<file path="src/rtl/prog_sequencer_if.sv">
// prog_sequencer_if: load, run-control and controller handshake bundle for the instruction sequencer.
interface prog_sequencer_if #(
    parameter int ADDR_W = 4,
    parameter int DATA_W = 10
);
    logic              Ld_we;
    logic [ADDR_W-1:0] Ld_addr;
    logic [DATA_W-1:0] Ld_data;
    logic              Run;
    logic              Step;
    logic              Rewind;
    logic              Ext;
    logic              Clr;
    logic [DATA_W-1:0] Data;
    logic [1:0]        T;
    logic [ADDR_W-1:0] PC;
    logic              Busy;
    logic              Done;
    logic              Err;
    modport slave (
        input  Ld_we, Ld_addr, Ld_data, Run, Step, Rewind, Ext, Clr,
        output Data, T, PC, Busy, Done, Err
    );
    modport master (
        output Ld_we, Ld_addr, Ld_data, Run, Step, Rewind, Ext, Clr,
        input  Data, T, PC, Busy, Done, Err
    );
endinterface

</file>
<file path="src/rtl/prog_sequencer.sv">
// prog_sequencer: program memory, PC and timestep sequencing with run/step/halt control.
module prog_sequencer #(
    parameter int DEPTH  = 16,
    parameter int ADDR_W = 4,
    parameter int DATA_W = 10
) (
    input logic              Clock,
    input logic              Resetn,
    prog_sequencer_if.slave  bus
);
    localparam logic [DATA_W-1:0] HALT_WORD = DATA_W'(1) << (DATA_W - 2);
    typedef enum logic [1:0] {IDLE, RUN, HALT} state_t;
    state_t            state;
    logic              single_step;
    logic [DATA_W-1:0] mem [DEPTH];
    logic [DATA_W-1:0] cur;
    assign cur      = mem[bus.PC];
    assign bus.Data = bus.Ext ? cur : '0;
    always_ff @(posedge Clock or negedge Resetn) begin
        if (!Resetn) begin
            for (int i = 0; i < DEPTH; i++) mem[i] <= HALT_WORD;
        end else if (bus.Ld_we && state != RUN) begin
            mem[bus.Ld_addr] <= bus.Ld_data;
        end
    end
    always_ff @(posedge Clock or negedge Resetn) begin
        if (!Resetn) begin
            state       <= IDLE;
            single_step <= 1'b0;
            bus.T       <= '0;
            bus.PC      <= '0;
            bus.Busy    <= 1'b0;
            bus.Done    <= 1'b0;
            bus.Err     <= 1'b0;
        end else begin
            case (state)
                IDLE: begin
                    bus.T <= '0;
                    if (bus.Rewind) begin
                        bus.PC   <= '0;
                        bus.Done <= 1'b0;
                        bus.Err  <= 1'b0;
                    end else if (bus.Run || bus.Step) begin
                        state       <= RUN;
                        single_step <= !bus.Run;
                        bus.Busy    <= 1'b1;
                    end
                end
                RUN: begin
                    if (bus.T == 2'd0) begin
                        // halt words are recognised at fetch, before the controller sees them
                        if (cur[DATA_W-1 -: 2] == 2'b01) begin
                            state    <= HALT;
                            bus.Done <= 1'b1;
                            bus.Busy <= 1'b0;
                        end else begin
                            bus.T <= 2'd1;
                        end
                    end else if (bus.Clr) begin
                        bus.T  <= '0;
                        bus.PC <= bus.PC + ADDR_W'(1);
                        if (single_step || !bus.Run) begin
                            state    <= IDLE;
                            bus.Busy <= 1'b0;
                        end
                    end else if (bus.T == 2'd3) begin
                        state    <= HALT;
                        bus.Err  <= 1'b1;
                        bus.T    <= '0;
                        bus.Busy <= 1'b0;
                    end else begin
                        bus.T <= bus.T + 2'd1;
                    end
                end
                HALT: begin
                    bus.T <= '0;
                    if (bus.Rewind) begin
                        state    <= IDLE;
                        bus.PC   <= '0;
                        bus.Done <= 1'b0;
                        bus.Err  <= 1'b0;
                    end
                end
                default: state <= IDLE;
            endcase
        end
    end
endmodule

</file>
<file path="src/flat_wrapper.sv">
// flat-port wrapper written by rule: the top's interface ports become plain ports
module prog_sequencer_flat 
#(
    parameter int DEPTH  = 16,
    parameter int ADDR_W = 4,
    parameter int DATA_W = 10
)
  (Clock, Resetn, bus_Ld_we, bus_Ld_addr, bus_Ld_data, bus_Run, bus_Step, bus_Rewind, bus_Ext, bus_Clr, bus_Data, bus_T, bus_PC, bus_Busy, bus_Done, bus_Err);
  prog_sequencer_if #(.ADDR_W(ADDR_W), .DATA_W(DATA_W)) bus_i ();
  input logic Clock;
  input logic Resetn;
  input wire logic [$bits(bus_i.Ld_we)-1:0] bus_Ld_we;
  input wire logic [$bits(bus_i.Ld_addr)-1:0] bus_Ld_addr;
  input wire logic [$bits(bus_i.Ld_data)-1:0] bus_Ld_data;
  input wire logic [$bits(bus_i.Run)-1:0] bus_Run;
  input wire logic [$bits(bus_i.Step)-1:0] bus_Step;
  input wire logic [$bits(bus_i.Rewind)-1:0] bus_Rewind;
  input wire logic [$bits(bus_i.Ext)-1:0] bus_Ext;
  input wire logic [$bits(bus_i.Clr)-1:0] bus_Clr;
  output wire logic [$bits(bus_i.Data)-1:0] bus_Data;
  output wire logic [$bits(bus_i.T)-1:0] bus_T;
  output wire logic [$bits(bus_i.PC)-1:0] bus_PC;
  output wire logic [$bits(bus_i.Busy)-1:0] bus_Busy;
  output wire logic [$bits(bus_i.Done)-1:0] bus_Done;
  output wire logic [$bits(bus_i.Err)-1:0] bus_Err;
  assign bus_i.Ld_we = bus_Ld_we;
  assign bus_i.Ld_addr = bus_Ld_addr;
  assign bus_i.Ld_data = bus_Ld_data;
  assign bus_i.Run = bus_Run;
  assign bus_i.Step = bus_Step;
  assign bus_i.Rewind = bus_Rewind;
  assign bus_i.Ext = bus_Ext;
  assign bus_i.Clr = bus_Clr;
  assign bus_Data = bus_i.Data;
  assign bus_T = bus_i.T;
  assign bus_PC = bus_i.PC;
  assign bus_Busy = bus_i.Busy;
  assign bus_Done = bus_i.Done;
  assign bus_Err = bus_i.Err;
  prog_sequencer #(.DEPTH(DEPTH), .ADDR_W(ADDR_W), .DATA_W(DATA_W)) u_core (.Clock(Clock), .Resetn(Resetn), .bus(bus_i));
endmodule
</file>
<file path="config.mk">
export PLATFORM = ihp-sg13g2
export DESIGN_NAME = prog_sequencer_flat
export DESIGN_NICKNAME = d
export VERILOG_FILES = /design/src/rtl/prog_sequencer_if.sv /design/src/rtl/prog_sequencer.sv /design/src/flat_wrapper.sv
export SDC_FILE = /design/constraint.sdc
export NUM_CORES = 1
export LEC_CHECK = 0
export ABC_CLOCK_PERIOD_IN_PS = 1400
export BUFFER_PORTS_ARGS = -buffer_cell sg13g2_buf_1
export CAP_MARGIN = 20
export CORE_MARGIN = 20
export CORE_UTILIZATION = 53
export CTS_CLUSTER_SIZE = 8
export DETAILED_ROUTE_END_ITERATION = 8
export PLACE_DENSITY = 0.76
export SLEW_MARGIN = 5
export SYNTH_ARGS = -nofsm -noshare
export SYNTH_HDL_FRONTEND = slang
export SYNTH_SLANG_ARGS = --single-unit
</file>
<file path="constraint.sdc">
create_clock -name Clock -period 1.4 [get_ports Clock]
set_input_delay 0.14 -clock Clock [delete_from_list [all_inputs] [get_ports Clock]]
set_output_delay 0.14 -clock Clock [all_outputs]
set_load 0.05 [all_outputs]
</file>
# Word-level counts from Yosys, hierarchy flattened
# Cells that the tools add are included.
# word_totals
in_bits,22
register_bits,172
# classes
bitwise_logic,3
muxes,41
n_eq_ne,19
magnitude_cmp,3
addsub,2
n_reduce_logical,17
# ops
cell,n
160-bit bitwise mux,1
10-bit binary-select mux with 4-bit select,1
10-bit demux with 4-bit select,1
10-bit 2-to-1 mux,4
2-bit 2-to-1 mux,12
1-bit 2-to-1 mux,13
4-bit 2-to-1 mux,3
"2-bit by 1-bit != test with 1-bit output, second input constant",6
6-bit AND reduction,2
"5-bit greater-or-equal comparator, second input constant",2
"2-bit != test, second input constant",5
4-bit inverter with 5-bit output,2
"4-bit by 2-bit != test with 1-bit output, second input constant",2
4-bit one-hot mux with 2 select lines,1
4-bit AND reduction,2
"3-bit != test, second input constant",2
1-bit one-hot mux with 2 select lines,3
2-bit one-hot mux with 3 select lines,1
"5-bit by 1-bit less-than comparator with 1-bit output, second input constant",1
5-bit AND reduction,1
"4-bit by 1-bit adder with 4-bit output, second input constant",1
"2-bit by 1-bit == test with 1-bit output, second input constant",2
"2-bit == test, second input constant",2
2-bit logical NOT,2
other kinds (10),13

# Longest topological paths before layout
# Gate-level depths: netlist of run 1.
# depth
depth_word,8
ltp_mapped,7
mapped_depth_nobuf,4

# Worst setup path before layout of run 1
# OpenSTA, ideal clock, no wires.
# synth_path
kind,reg2out
from,"reg, netlist name u_core.bus.PC[0]"
to,out bus_Data[0]
setup_slack_ps,-66
t_arrival_ps,1326
path_stages_with_launch,7
path_cell_list,dfrbpq_1 buf_4 buf_8 buf_8 mux4_1 mux4_1 and2_1
# synth_between
elab_chain_len,5
# synth_rtl
item,line_no,source
4-bit inverter with 5-bit output (not written as such),prog_sequencer.sv:17,assign cur = mem[bus.PC];
10-bit binary-select mux with 4-bit select,prog_sequencer.sv:17,
10-bit 2-to-1 mux (not written as such) (2 in series),prog_sequencer.sv:17,
10-bit 2-to-1 mux,prog_sequencer.sv:18,assign bus.Data = bus.Ext ? cur : '0;
"end, declared",flat_wrapper.sv:20,output wire logic [$bits(bus_i.Data)-1:0] bus_Data;
# No other way between the ends. The select of a mux whose other input is x is not followed.

# Worst setup path in the final report of run 1
# layout_path
from,"reg, netlist name u_core.bus.PC[0]"
to,out bus_Data[4]
# layout_between
elab_chain_len,5
# layout_rtl
item,line_no
4-bit inverter with 5-bit output (not written as such),prog_sequencer.sv:17
10-bit binary-select mux with 4-bit select,prog_sequencer.sv:17
10-bit 2-to-1 mux (not written as such) (2 in series),prog_sequencer.sv:17
10-bit 2-to-1 mux,prog_sequencer.sv:18
# No other way between the ends. The select of a mux whose other input is x is not followed.

==> results.py, run 1 <==
metrics = {
    "status": {
        "status": "finished, violations left",
        "violations": "max-fanout violations, negative setup slack",
    },
    "synth": {
        "ys.flop_type": "dfrbpq_1",
        "avgSynthCellArea_um2": 27.93,
        "synth.net_count": 555,
        "synth-seq-cells": 172,
        "synth_cells": 533,
        "ys_warn_count": 1,
        "yosysSeqAreaShare": 0.5661,
        "synth.distinct_cells": 33,
        "netlist_area_um2": 14890,
    },
    "die": {
        "core_um2": 27150,
        "start_util": 0.5482,
        "dieArea_um2": 43090,
        "fp-row-count": 43,
        "well_tap_count": 0,
        "io_pins": 41,
        "fp.dieW_um": 207.6,
        "die-height_um": 207.6,
    },
    "finish": {
        "final_common_cell": "dfrbpq_1",
        "nets": 719,
        "mostFrequentLayoutCells": "dfrbpq_1, mux2_1, buf_1",
        "fin_util": 0.6502,
        "area_growth_pct": 18.59,
        "fill_cells": 1152,
        "drive_gt1_frac": 0.2178,
        "final_cell_area_um2": 17650,
        "num_antenna_cells": 0,
    },
    "run": {
        "maxCapViolations": 0,
    },
    "global_route": {
        "grt_start_max_net_pins": 17,
        "grt_pass1_vias": 5528,
        "track_usage": 0.08837,
        "grt_pass1_wl_um": 42050,
        "grt_overflow": 0,
        "antenna_found_initial": 0,
    },
    "critical_path": {
        "path_delay_family": "multiplexers",
        "worst_ep_arrival_time_ns": 1.47,
        "critPathBufInv": 3,
        "cpPeakStageDelay_ns": 0.24,
        "path_cells": "buf_16 > buf_16 > mux4_1 > mux4_1 > and2_1 > buf_8",
        "cp_max_fo": 8,
        "start_kind": "register",
        "end_kind": "primary output",
        "cp_slowest_cell": "mux4_1",
        "critPathKind": "reg2out",
        "cp.required_ns": 1.26,
    },
    "sta": {
        "setup_tns_ns": -1.704,
        "slew_headroom": 0.8332,
        "fanout_violations": 1,
        "timing.fmax_mhz": 621.7,
        "tightest_slew_ns": 0.4183,
        "finalCriticalPeriod_ns": 1.608,
        "layout_setup_ws_ns": -0.2084,
        "drv_slew": 0,
        "hold_viol": 0,
        "finalSetupViolCount": 10,
        "rsz0062_at_grt": "true",
        "period_share": 1.149,
        "fin_worst_skew_ns": 0.005758,
    },
    "routing": {
        "first_pass_iters": 4,
        "wl_per_cell_um": 39.62,
        "metal2_length_um": 15320,
        "dr_wl_metal3_um": 12090,
        "wl_metal4_um": 559,
        "drc": 0,
        "wirelength_um": 28010,
        "via_count": 5159,
        "first_iter_violations": 300,
        "detail-route-antenna-nets": 0,
        "vias_per_cell": 7.297,
    },
    "power_and_ir_drop": {
        "design_power_total_mw": 18.08,
        "power.density_nw_per_um2": 1024,
        "leakage_nw": 760.0,
        "vdd_drop_max_uv": 6669,
    },
    "placed_design": {
        "place_area_um2": 15710,
        "portBuffers": 40,
        "place_hpwl_um": 19550,
        "gp_congestion": 0.4710,
    },
    "clock_tree": {
        "cts_root_buf": "buf_8",
        "ctsLongestPathBuffers": 3,
        "h-tree-depth": 5,
        "clk_latency_ns": 0.37,
        "numCtsBuffers": 49,
        "cts_sinks": 172,
        "clkTransAtPathRegs_ns": 0.03,
        "cts_tree": "built",
    },
    "hold_path": {
        "hold_class": "in2reg",
    },
}
==> registers in the layout (all words and copies together) (netlist names) <==
signal	count
u_core.bus.Busy	1
u_core.bus.Done	1
u_core.bus.Err	1
u_core.bus.PC	4
u_core.bus.T	2
u_core.mem	160
u_core.single_step	1
u_core.state	2
==> power by group <==
group	switching, mW	internal, mW
logic	1.14	2.06
clock network	1.63	3.42
registers	0.692	9.14
==> worst register-to-register path: stages (launching register included) <==
cell      delay [ns]
dfrbpq_1        0.23
nand2b_2        0.15
nand4_1         0.12
buf_1           0.13
nor2_1          0.12
buf_2           0.24
mux2_2          0.23
==> synth_stat cells, types with 3 or more instances <==
cell type | number | area share
dfrbpq_1 | 172 | 0.57
mux2_1 | 131 | 0.16
mux4_1 | 50 | 0.13
mux2_2 | 30 | 0.040
buf_1 | 26 | 0.013
nor2_1 | 18 | 0.0088
buf_8 | 13 | 0.021
and2_1 | 12 | 0.0073
o21ai_1 | 12 | 0.0073
buf_2 | 10 | 0.0061
inv_1 | 10 | 0.0037
nand2b_1 | 7 | 0.0043
nand2_1 | 6 | 0.0029
nand3_1 | 6 | 0.0037
nand4_1 | 3 | 0.0022
nor2b_1 | 3 | 0.0018
nor3_1 | 3 | 0.0018
==> layer usage <==
metal | vias up | global-route usage | share of wire
Metal1 | 2490 | - | -
Metal2 | 2540 | 0.2290 | 0.55
Metal3 | 122 | 0.1346 | 0.43
Metal4 | 7 | 0.0004165 | 0.020
Metal5 | - | 0 | 0.0013
==> through the flow <==
stage / instances / hold slack [ns] / setup WS (ns)
5_1_grt: 707 / 0.0004310 / -0.2778
3_3_place_gp: 632 / 0.2708 / 0.08032
2_1_floorplan: 533 / 0.2212 / 0.03100
4_1_cts: 703 / 0.0007847 / -0.2385
3_5_place_dp: 632 / 0.2784 / 0.07625
6_report: 707 / 0.02643 / -0.2084
==> final timing paths <==
kind / from / to / slack [ns] / cells past startpoint
min: bus_Ld_data[2] / u_core.mem[152] / 0.03 / 2
max in group asynchronous: Resetn / u_core.mem[71] / 0.65 / 3
min reg2reg: u_core.single_step / u_core.single_step / 0.28 / 2
min in group asynchronous: Resetn / u_core.mem[138] / 0.39 / 2
max reg2reg: u_core.state[1] / u_core.mem[4] / 0.07 / 6
max: u_core.bus.PC[0] / bus_Data[4] / -0.21 / 6
==> area by class of cell <==
type	count	area, um2	area share
multi-input combinational	299	5724	0.3243
inverter	10	54.43	0.003084
clock inverter	12	65.32	0.003700
clock buffer	49	1504	0.08521
timing repair buffer	165	1872	0.1061
sequential	172	8432	0.4776
==> repair_timing <==
item	4_1_cts	5_1_grt
setup buffers	7	6
setup endpoints to repair	11	27
hold buffers	3	0
resized for setup	12	11
pin swaps	0	3
hold endpoints to repair	4	0
==> kinds of logic (layout without fill, tap and decap cells) <==
logic type,count (synthesis),after routing,synth area share
xor+xnor,2,2,0.001950
flops,172,172,0.5661
buf+inv,62,236,0.05010
mux,211,211,0.3279
compound gates,19,19,0.01279
simple gates,67,67,0.04120
Note: power is estimated with default switching activity, not from simulation.
==> inputs of run 2 (changes only) <==
--- a/config.mk
+++ b/config.mk
@@ -13,6 +13,7 @@
 export CTS_CLUSTER_SIZE = 8
 export DETAILED_ROUTE_END_ITERATION = 8
 export PLACE_DENSITY = 0.76
+export SKIP_CTS_REPAIR_TIMING = 1
 export SLEW_MARGIN = 5
 export SYNTH_ARGS = -nofsm -noshare
 export SYNTH_HDL_FRONTEND = slang
==> run 2 against run 1 <==
Against the previous run:
- the flow still finishes with violations (max-fanout violations, negative setup slack)
- cell area fell by 0.43%
- first-iteration DRC count rose by 3.7%
- worst setup slack improved by 0.011 ns
- critical endpoint unchanged
- largest cell class unchanged
- largest power group unchanged
==> results.py, run 2 (same netlist as run 1, synthesis figures left out) <==
metrics = {
    "hold_path": {
        "min_to": "u_core.mem[1]",
        "min_from": "bus_Ld_data[1]",
        "hold_class": "in2reg",
        "whs_path_depth": 2,
    },
    "routing": {
        "first_pass_iters": 4,
        "detail-route-antenna-nets": 0,
        "via_count": 5085,
        "first_iter_violations": 311,
        "drc": 0,
        "vias_per_cell": 7.162,
        "wirelength_um": 27740,
        "wl_per_cell_um": 39.07,
    },
    "die": {
        "die-height_um": 207.6,
        "fp-row-count": 43,
        "start_util": 0.5482,
        "dieArea_um2": 43090,
        "io_pins": 41,
        "fp.dieW_um": 207.6,
        "core_um2": 27150,
        "well_tap_count": 0,
    },
    "sta": {
        "fanout_violations": 1,
        "finalCriticalPeriod_ns": 1.597,
        "drv_slew": 0,
        "timing.fmax_mhz": 626.1,
        "finalSetupViolCount": 10,
        "period_share": 1.141,
        "hold_ws_ns": 0.03488,
        "tightest_slew_ns": 0.4026,
        "hold_viol": 0,
        "layout_setup_ws_ns": -0.1973,
        "rsz0062_at_grt": "true",
        "slew_headroom": 0.8394,
        "fin_worst_skew_ns": 0.006913,
    },
    "critical_path": {
        "end_kind": "primary output",
        "crit_start": "u_core.bus.PC[0]",
        "start_kind": "register",
        "rr_worst_depth": 7,
        "worst_ep_arrival_time_ns": 1.46,
        "r2r_slack_ns": 0.09,
        "cp.required_ns": 1.26,
        "critPathKind": "reg2out",
        "cp_max_fo": 8,
        "r2r-start": "u_core.bus.PC[1]",
        "reg2reg_to": "u_core.state[1]",
    },
    "run": {
        "maxCapViolations": 0,
    },
    "status": {
        "violations": "max-fanout violations, negative setup slack",
        "status": "finished, violations left",
    },
    "global_route": {
        "grt_start_max_net_pins": 17,
        "grt_pass1_vias": 5484,
        "antenna_found_initial": 0,
        "grt_pass1_wl_um": 41840,
        "grt_overflow": 0,
        "track_usage": 0.08800,
    },
    "finish": {
        "regMostFlops": "u_core.mem",
        "nets": 722,
        "final_cells": 710,
        "area_growth_pct": 18.08,
        "final_common_cell": "dfrbpq_1",
        "fill_cells": 1169,
        "drive_gt1_frac": 0.2141,
        "final_cell_area_um2": 17580,
        "mostFrequentLayoutCells": "dfrbpq_1, mux2_1, buf_1",
        "fin_util": 0.6474,
        "num_antenna_cells": 0,
        "largestRegisters": "u_core.mem x160, u_core.bus.PC x4",
        "largest_reg_flops": 160,
    },
    "placed_design": {
        "place_area_um2": 15710,
        "portBuffers": 40,
        "gp_congestion": 0.4710,
        "dpl.cell_count": 632,
        "place_hpwl_um": 19550,
    },
    "clock_tree": {
        "h-tree-depth": 5,
        "cts_sinks": 172,
        "numCtsBuffers": 49,
        "cts_root_buf": "buf_8",
        "cts_tree": "built",
        "ctsLongestPathBuffers": 3,
        "clkTransAtPathRegs_ns": 0.03,
        "clk_latency_ns": 0.37,
    },
    "power_and_ir_drop": {
        "design_power_total_mw": 18.02,
        "leakage_nw": 758.9,
        "vdd_drop_max_uv": 6745,
        "power.density_nw_per_um2": 1025,
    },
}
run 2: cell count changes in the layout (fill, tap and decap cells not counted), sizes merged:
cell	delta
buf	+2
dlygate4sd3	+1
run 2: metal layers:
| metal | part of all wire | vias up | wire, um | track usage |
|---|---|---|---|---|
| Metal3 | 0.43 | 123 | 11980 | 0.1337 |
| Metal1 | - | 2494 | - | - |
| Metal2 | 0.53 | 2464 | 14800 | 0.2282 |
| Metal4 | 0.034 | 4 | 946 | 0.0006247 |
| Metal5 | 0.00058 | - | 16 | 0 |
run 2: through the flow:
stage | TNS [ns] | worst slack, ns
2_1_floorplan | 0 | 0.03100
3_3_place_gp | 0 | 0.08032
3_5_place_dp | 0 | 0.07625
4_1_cts | -2.735 | -0.3282
5_1_grt | -2.489 | -0.2778
6_report | -1.670 | -0.1973
run 2: cell type report:
class / count / area [um2] / area share
multi-input combinational: 299 / 5724 / 0.3257
timing repair buffer: 168 / 1796 / 0.1022
clock buffer: 49 / 1504 / 0.08558
clock inverter: 12 / 65.32 / 0.003716
sequential: 172 / 8432 / 0.4797
inverter: 10 / 54.43 / 0.003097
run 2: how the worst max path moves through the flow:
| stage | endpoint | cells past startpoint |
|---|---|---|
| 5_1_grt | bus_Data[4] | 6 |
| 3_3_place_gp | bus_Data[0] | 5 |
| 4_1_cts | bus_Data[0] | 5 |
| 2_1_floorplan | bus_Data[0] | 6 |
| 3_5_place_dp | bus_Data[0] | 5 |
| 6_report | bus_Data[4] | 6 |
run 2: critical path: stages (launching register included):
cell and delay (ns):
dfrbpq_2 0.22, buf_16 0.10, buf_16 0.08, mux4_1 0.23
mux4_1 0.24, and2_1 0.12, buf_8 0.09
run 2: report_power, final:
part,internal (mW),switching (mW),total (mW)
clock network,3.41,1.62,5.04
registers,9.14,0.683,9.83
logic,2.03,1.13,3.16
total,14.6,3.43,18.0
==> inputs of run 3 (changes only) <==
--- a/config.mk
+++ b/config.mk
@@ -8,11 +8,11 @@
 export ABC_CLOCK_PERIOD_IN_PS = 1400
 export BUFFER_PORTS_ARGS = -buffer_cell sg13g2_buf_1
 export CAP_MARGIN = 20
+export CORE_ASPECT_RATIO = 0.8
 export CORE_MARGIN = 20
 export CORE_UTILIZATION = 53
-export CTS_CLUSTER_SIZE = 8
 export DETAILED_ROUTE_END_ITERATION = 8
-export PLACE_DENSITY = 0.76
+export PLACE_DENSITY = 0.74
 export SKIP_CTS_REPAIR_TIMING = 1
 export SLEW_MARGIN = 5
 export SYNTH_ARGS = -nofsm -noshare
==> run 3 against run 2 <==
Against the previous run:
- the flow still finishes with violations (max-fanout violations, negative setup slack)
- clock power about the same
- worst setup slack improved by 0.016 ns
- clock-buffer cell count did not move
- sequential cell count unchanged
- worst hold slack lost 0.0092 ns
- combinational power about the same
- fmax increased by 1.0%
- cell count down 1.3%
- highest routed layer is now Metal4
- non-clock buffer count decreased by 9
- register-to-register slack worse by 0.04 ns
- wire length is 3.7% lower
==> results.py, run 3 (same netlist as run 1, synthesis figures left out) <==
metrics = {
    "power_and_ir_drop": {
        "leakage_nw": 741.3,
        "vdd_drop_max_uv": 14890,
        "power.density_nw_per_um2": 1026,
    },
    "critical_path": {
        "cp.required_ns": 1.26,
        "worst_ep_arrival_time_ns": 1.44,
        "end_kind": "primary output",
        "cp_slowest_cell": "mux4_1",
        "start_kind": "register",
        "path_cells": "buf_16 > buf_16 > mux4_1 > mux4_1 > and2_1 > buf_8",
        "cpPeakStageDelay_ns": 0.24,
        "critPathKind": "reg2out",
        "cp_max_fo": 8,
    },
    "sta": {
        "period_share": 1.129,
        "tightest_slew_ns": 0.3220,
        "fanout_violations": 1,
        "rsz0062_at_grt": "true",
        "drv_slew": 0,
        "fin_worst_skew_ns": 0.003788,
        "timing.fmax_mhz": 632.5,
        "hold_viol": 0,
        "finalCriticalPeriod_ns": 1.581,
        "slew_headroom": 0.8716,
        "layout_setup_ws_ns": -0.1811,
        "hold_ws_ns": 0.02569,
        "finalSetupViolCount": 10,
    },
    "global_route": {
        "grt_overflow": 0,
        "grt_start_max_net_pins": 17,
        "grt_pass1_wl_um": 40930,
        "grt_pass1_vias": 5537,
        "track_usage": 0.08392,
        "antenna_found_initial": 0,
    },
    "routing": {
        "wl_per_cell_um": 38.12,
        "first_iter_violations": 224,
        "vias_per_cell": 6.973,
        "wirelength_um": 26730,
        "detail-route-antenna-nets": 0,
        "via_count": 4888,
        "drc": 0,
        "first_pass_iters": 4,
    },
    "finish": {
        "nets": 713,
        "drive_gt1_frac": 0.2111,
        "mostFrequentLayoutCells": "dfrbpq_1, mux2_1, buf_1",
        "regMostFlops": "u_core.mem",
        "final_cell_area_um2": 17560,
        "final_common_cell": "dfrbpq_1",
        "largest_reg_flops": 160,
        "largestRegisters": "u_core.mem x160, u_core.bus.PC x4",
        "num_antenna_cells": 0,
        "fin_util": 0.6531,
        "area_growth_pct": 17.98,
        "final_cells": 701,
    },
    "die": {
        "fp-row-count": 38,
        "fp.dieW_um": 227.4,
        "io_pins": 41,
        "start_util": 0.5536,
        "core_um2": 26890,
        "die-height_um": 189.9,
        "well_tap_count": 0,
        "dieArea_um2": 43180,
    },
    "clock_tree": {
        "cts_root_buf": "buf_8",
        "clk_latency_ns": 0.37,
        "cts_tree": "built",
        "cts_sinks": 172,
        "clkTransAtPathRegs_ns": 0.03,
        "ctsLongestPathBuffers": 3,
        "numCtsBuffers": 49,
        "h-tree-depth": 5,
    },
    "placed_design": {
        "portBuffers": 40,
        "place_area_um2": 15680,
        "dpl.cell_count": 628,
        "place_hpwl_um": 19320,
        "gp_congestion": 0.4879,
    },
    "status": {
        "violations": "max-fanout violations, negative setup slack",
        "status": "finished, violations left",
    },
    "hold_path": {
        "hold_class": "in2reg",
    },
    "run": {
        "maxCapViolations": 0,
    },
}
==> run 3: cell types whose count changed in the layout (fill, tap and decap cells not counted) <==
cell,before,now
buf_4,6,1
buf_2,31,29
buf_16,19,20
buf_1,104,98
buf_8,53,57
and2_1,8,10
dlygate4sd3_1,4,3
and2_2,4,2
==> run 3: stage by stage <==
stage / setup WS [ns] / TNS (ns) / power [mW]
floorplan: 0.03100 / 0 / 12.02
global placement: 0.07819 / 0 / 12.75
detailed placement: 0.03678 / 0 / 12.90
CTS: -0.3312 / -2.790 / 17.91
global route: -0.2384 / -2.100 / 18.57
finish: -0.1811 / -1.438 / 18.01
==> run 3: power breakdown <==
group | switching [mW] | internal, mW
logic | 1.12 | 2.06
clock network | 1.61 | 3.41
registers | 0.665 | 9.14
total | 3.39 | 14.6
==> run 3: path summary, 6_finish.rpt <==
check,startpoint,to,slack (ns),cells after the start
worst max-delay path,u_core.bus.PC[0],bus_Data[5],-0.18,6
worst min-delay path,bus_Ld_data[6],u_core.mem[146],0.03,2
worst max register to register,u_core.state[1],u_core.mem[111],0.05,5
worst min register to register,u_core.single_step,u_core.single_step,0.29,2
max in group asynchronous,Resetn,u_core.mem[124],0.73,4
min in group asynchronous,Resetn,u_core.mem[111],0.30,2
==> run 3: cell type report <==
cell class,instances,area [um2]
clock inverters,12,65.32
clock buffers,49,1504
fillers,1163,9328
inverters,10,54.43
flip-flops and latches,172,8432
repair buffers,159,1785
multi-input cells,299,5721
==> run 3: routing by layer <==
metal / up-vias / GRT usage / wire length [um]
Metal5: - / 0 / 0
Metal4: 0 / 0.001932 / 584
Metal3: 67 / 0.1451 / 12480
Metal2: 2345 / 0.1937 / 13660
Metal1: 2476 / - / -
==> run 3: worst max-delay path: cells and delay by family (launching register included) <==
kind,cells,cell delay (ns)
buffers and inverters,3,0.27
multiplexers,2,0.46
AND/OR/NAND/NOR,1,0.11
flip-flops,1,0.22
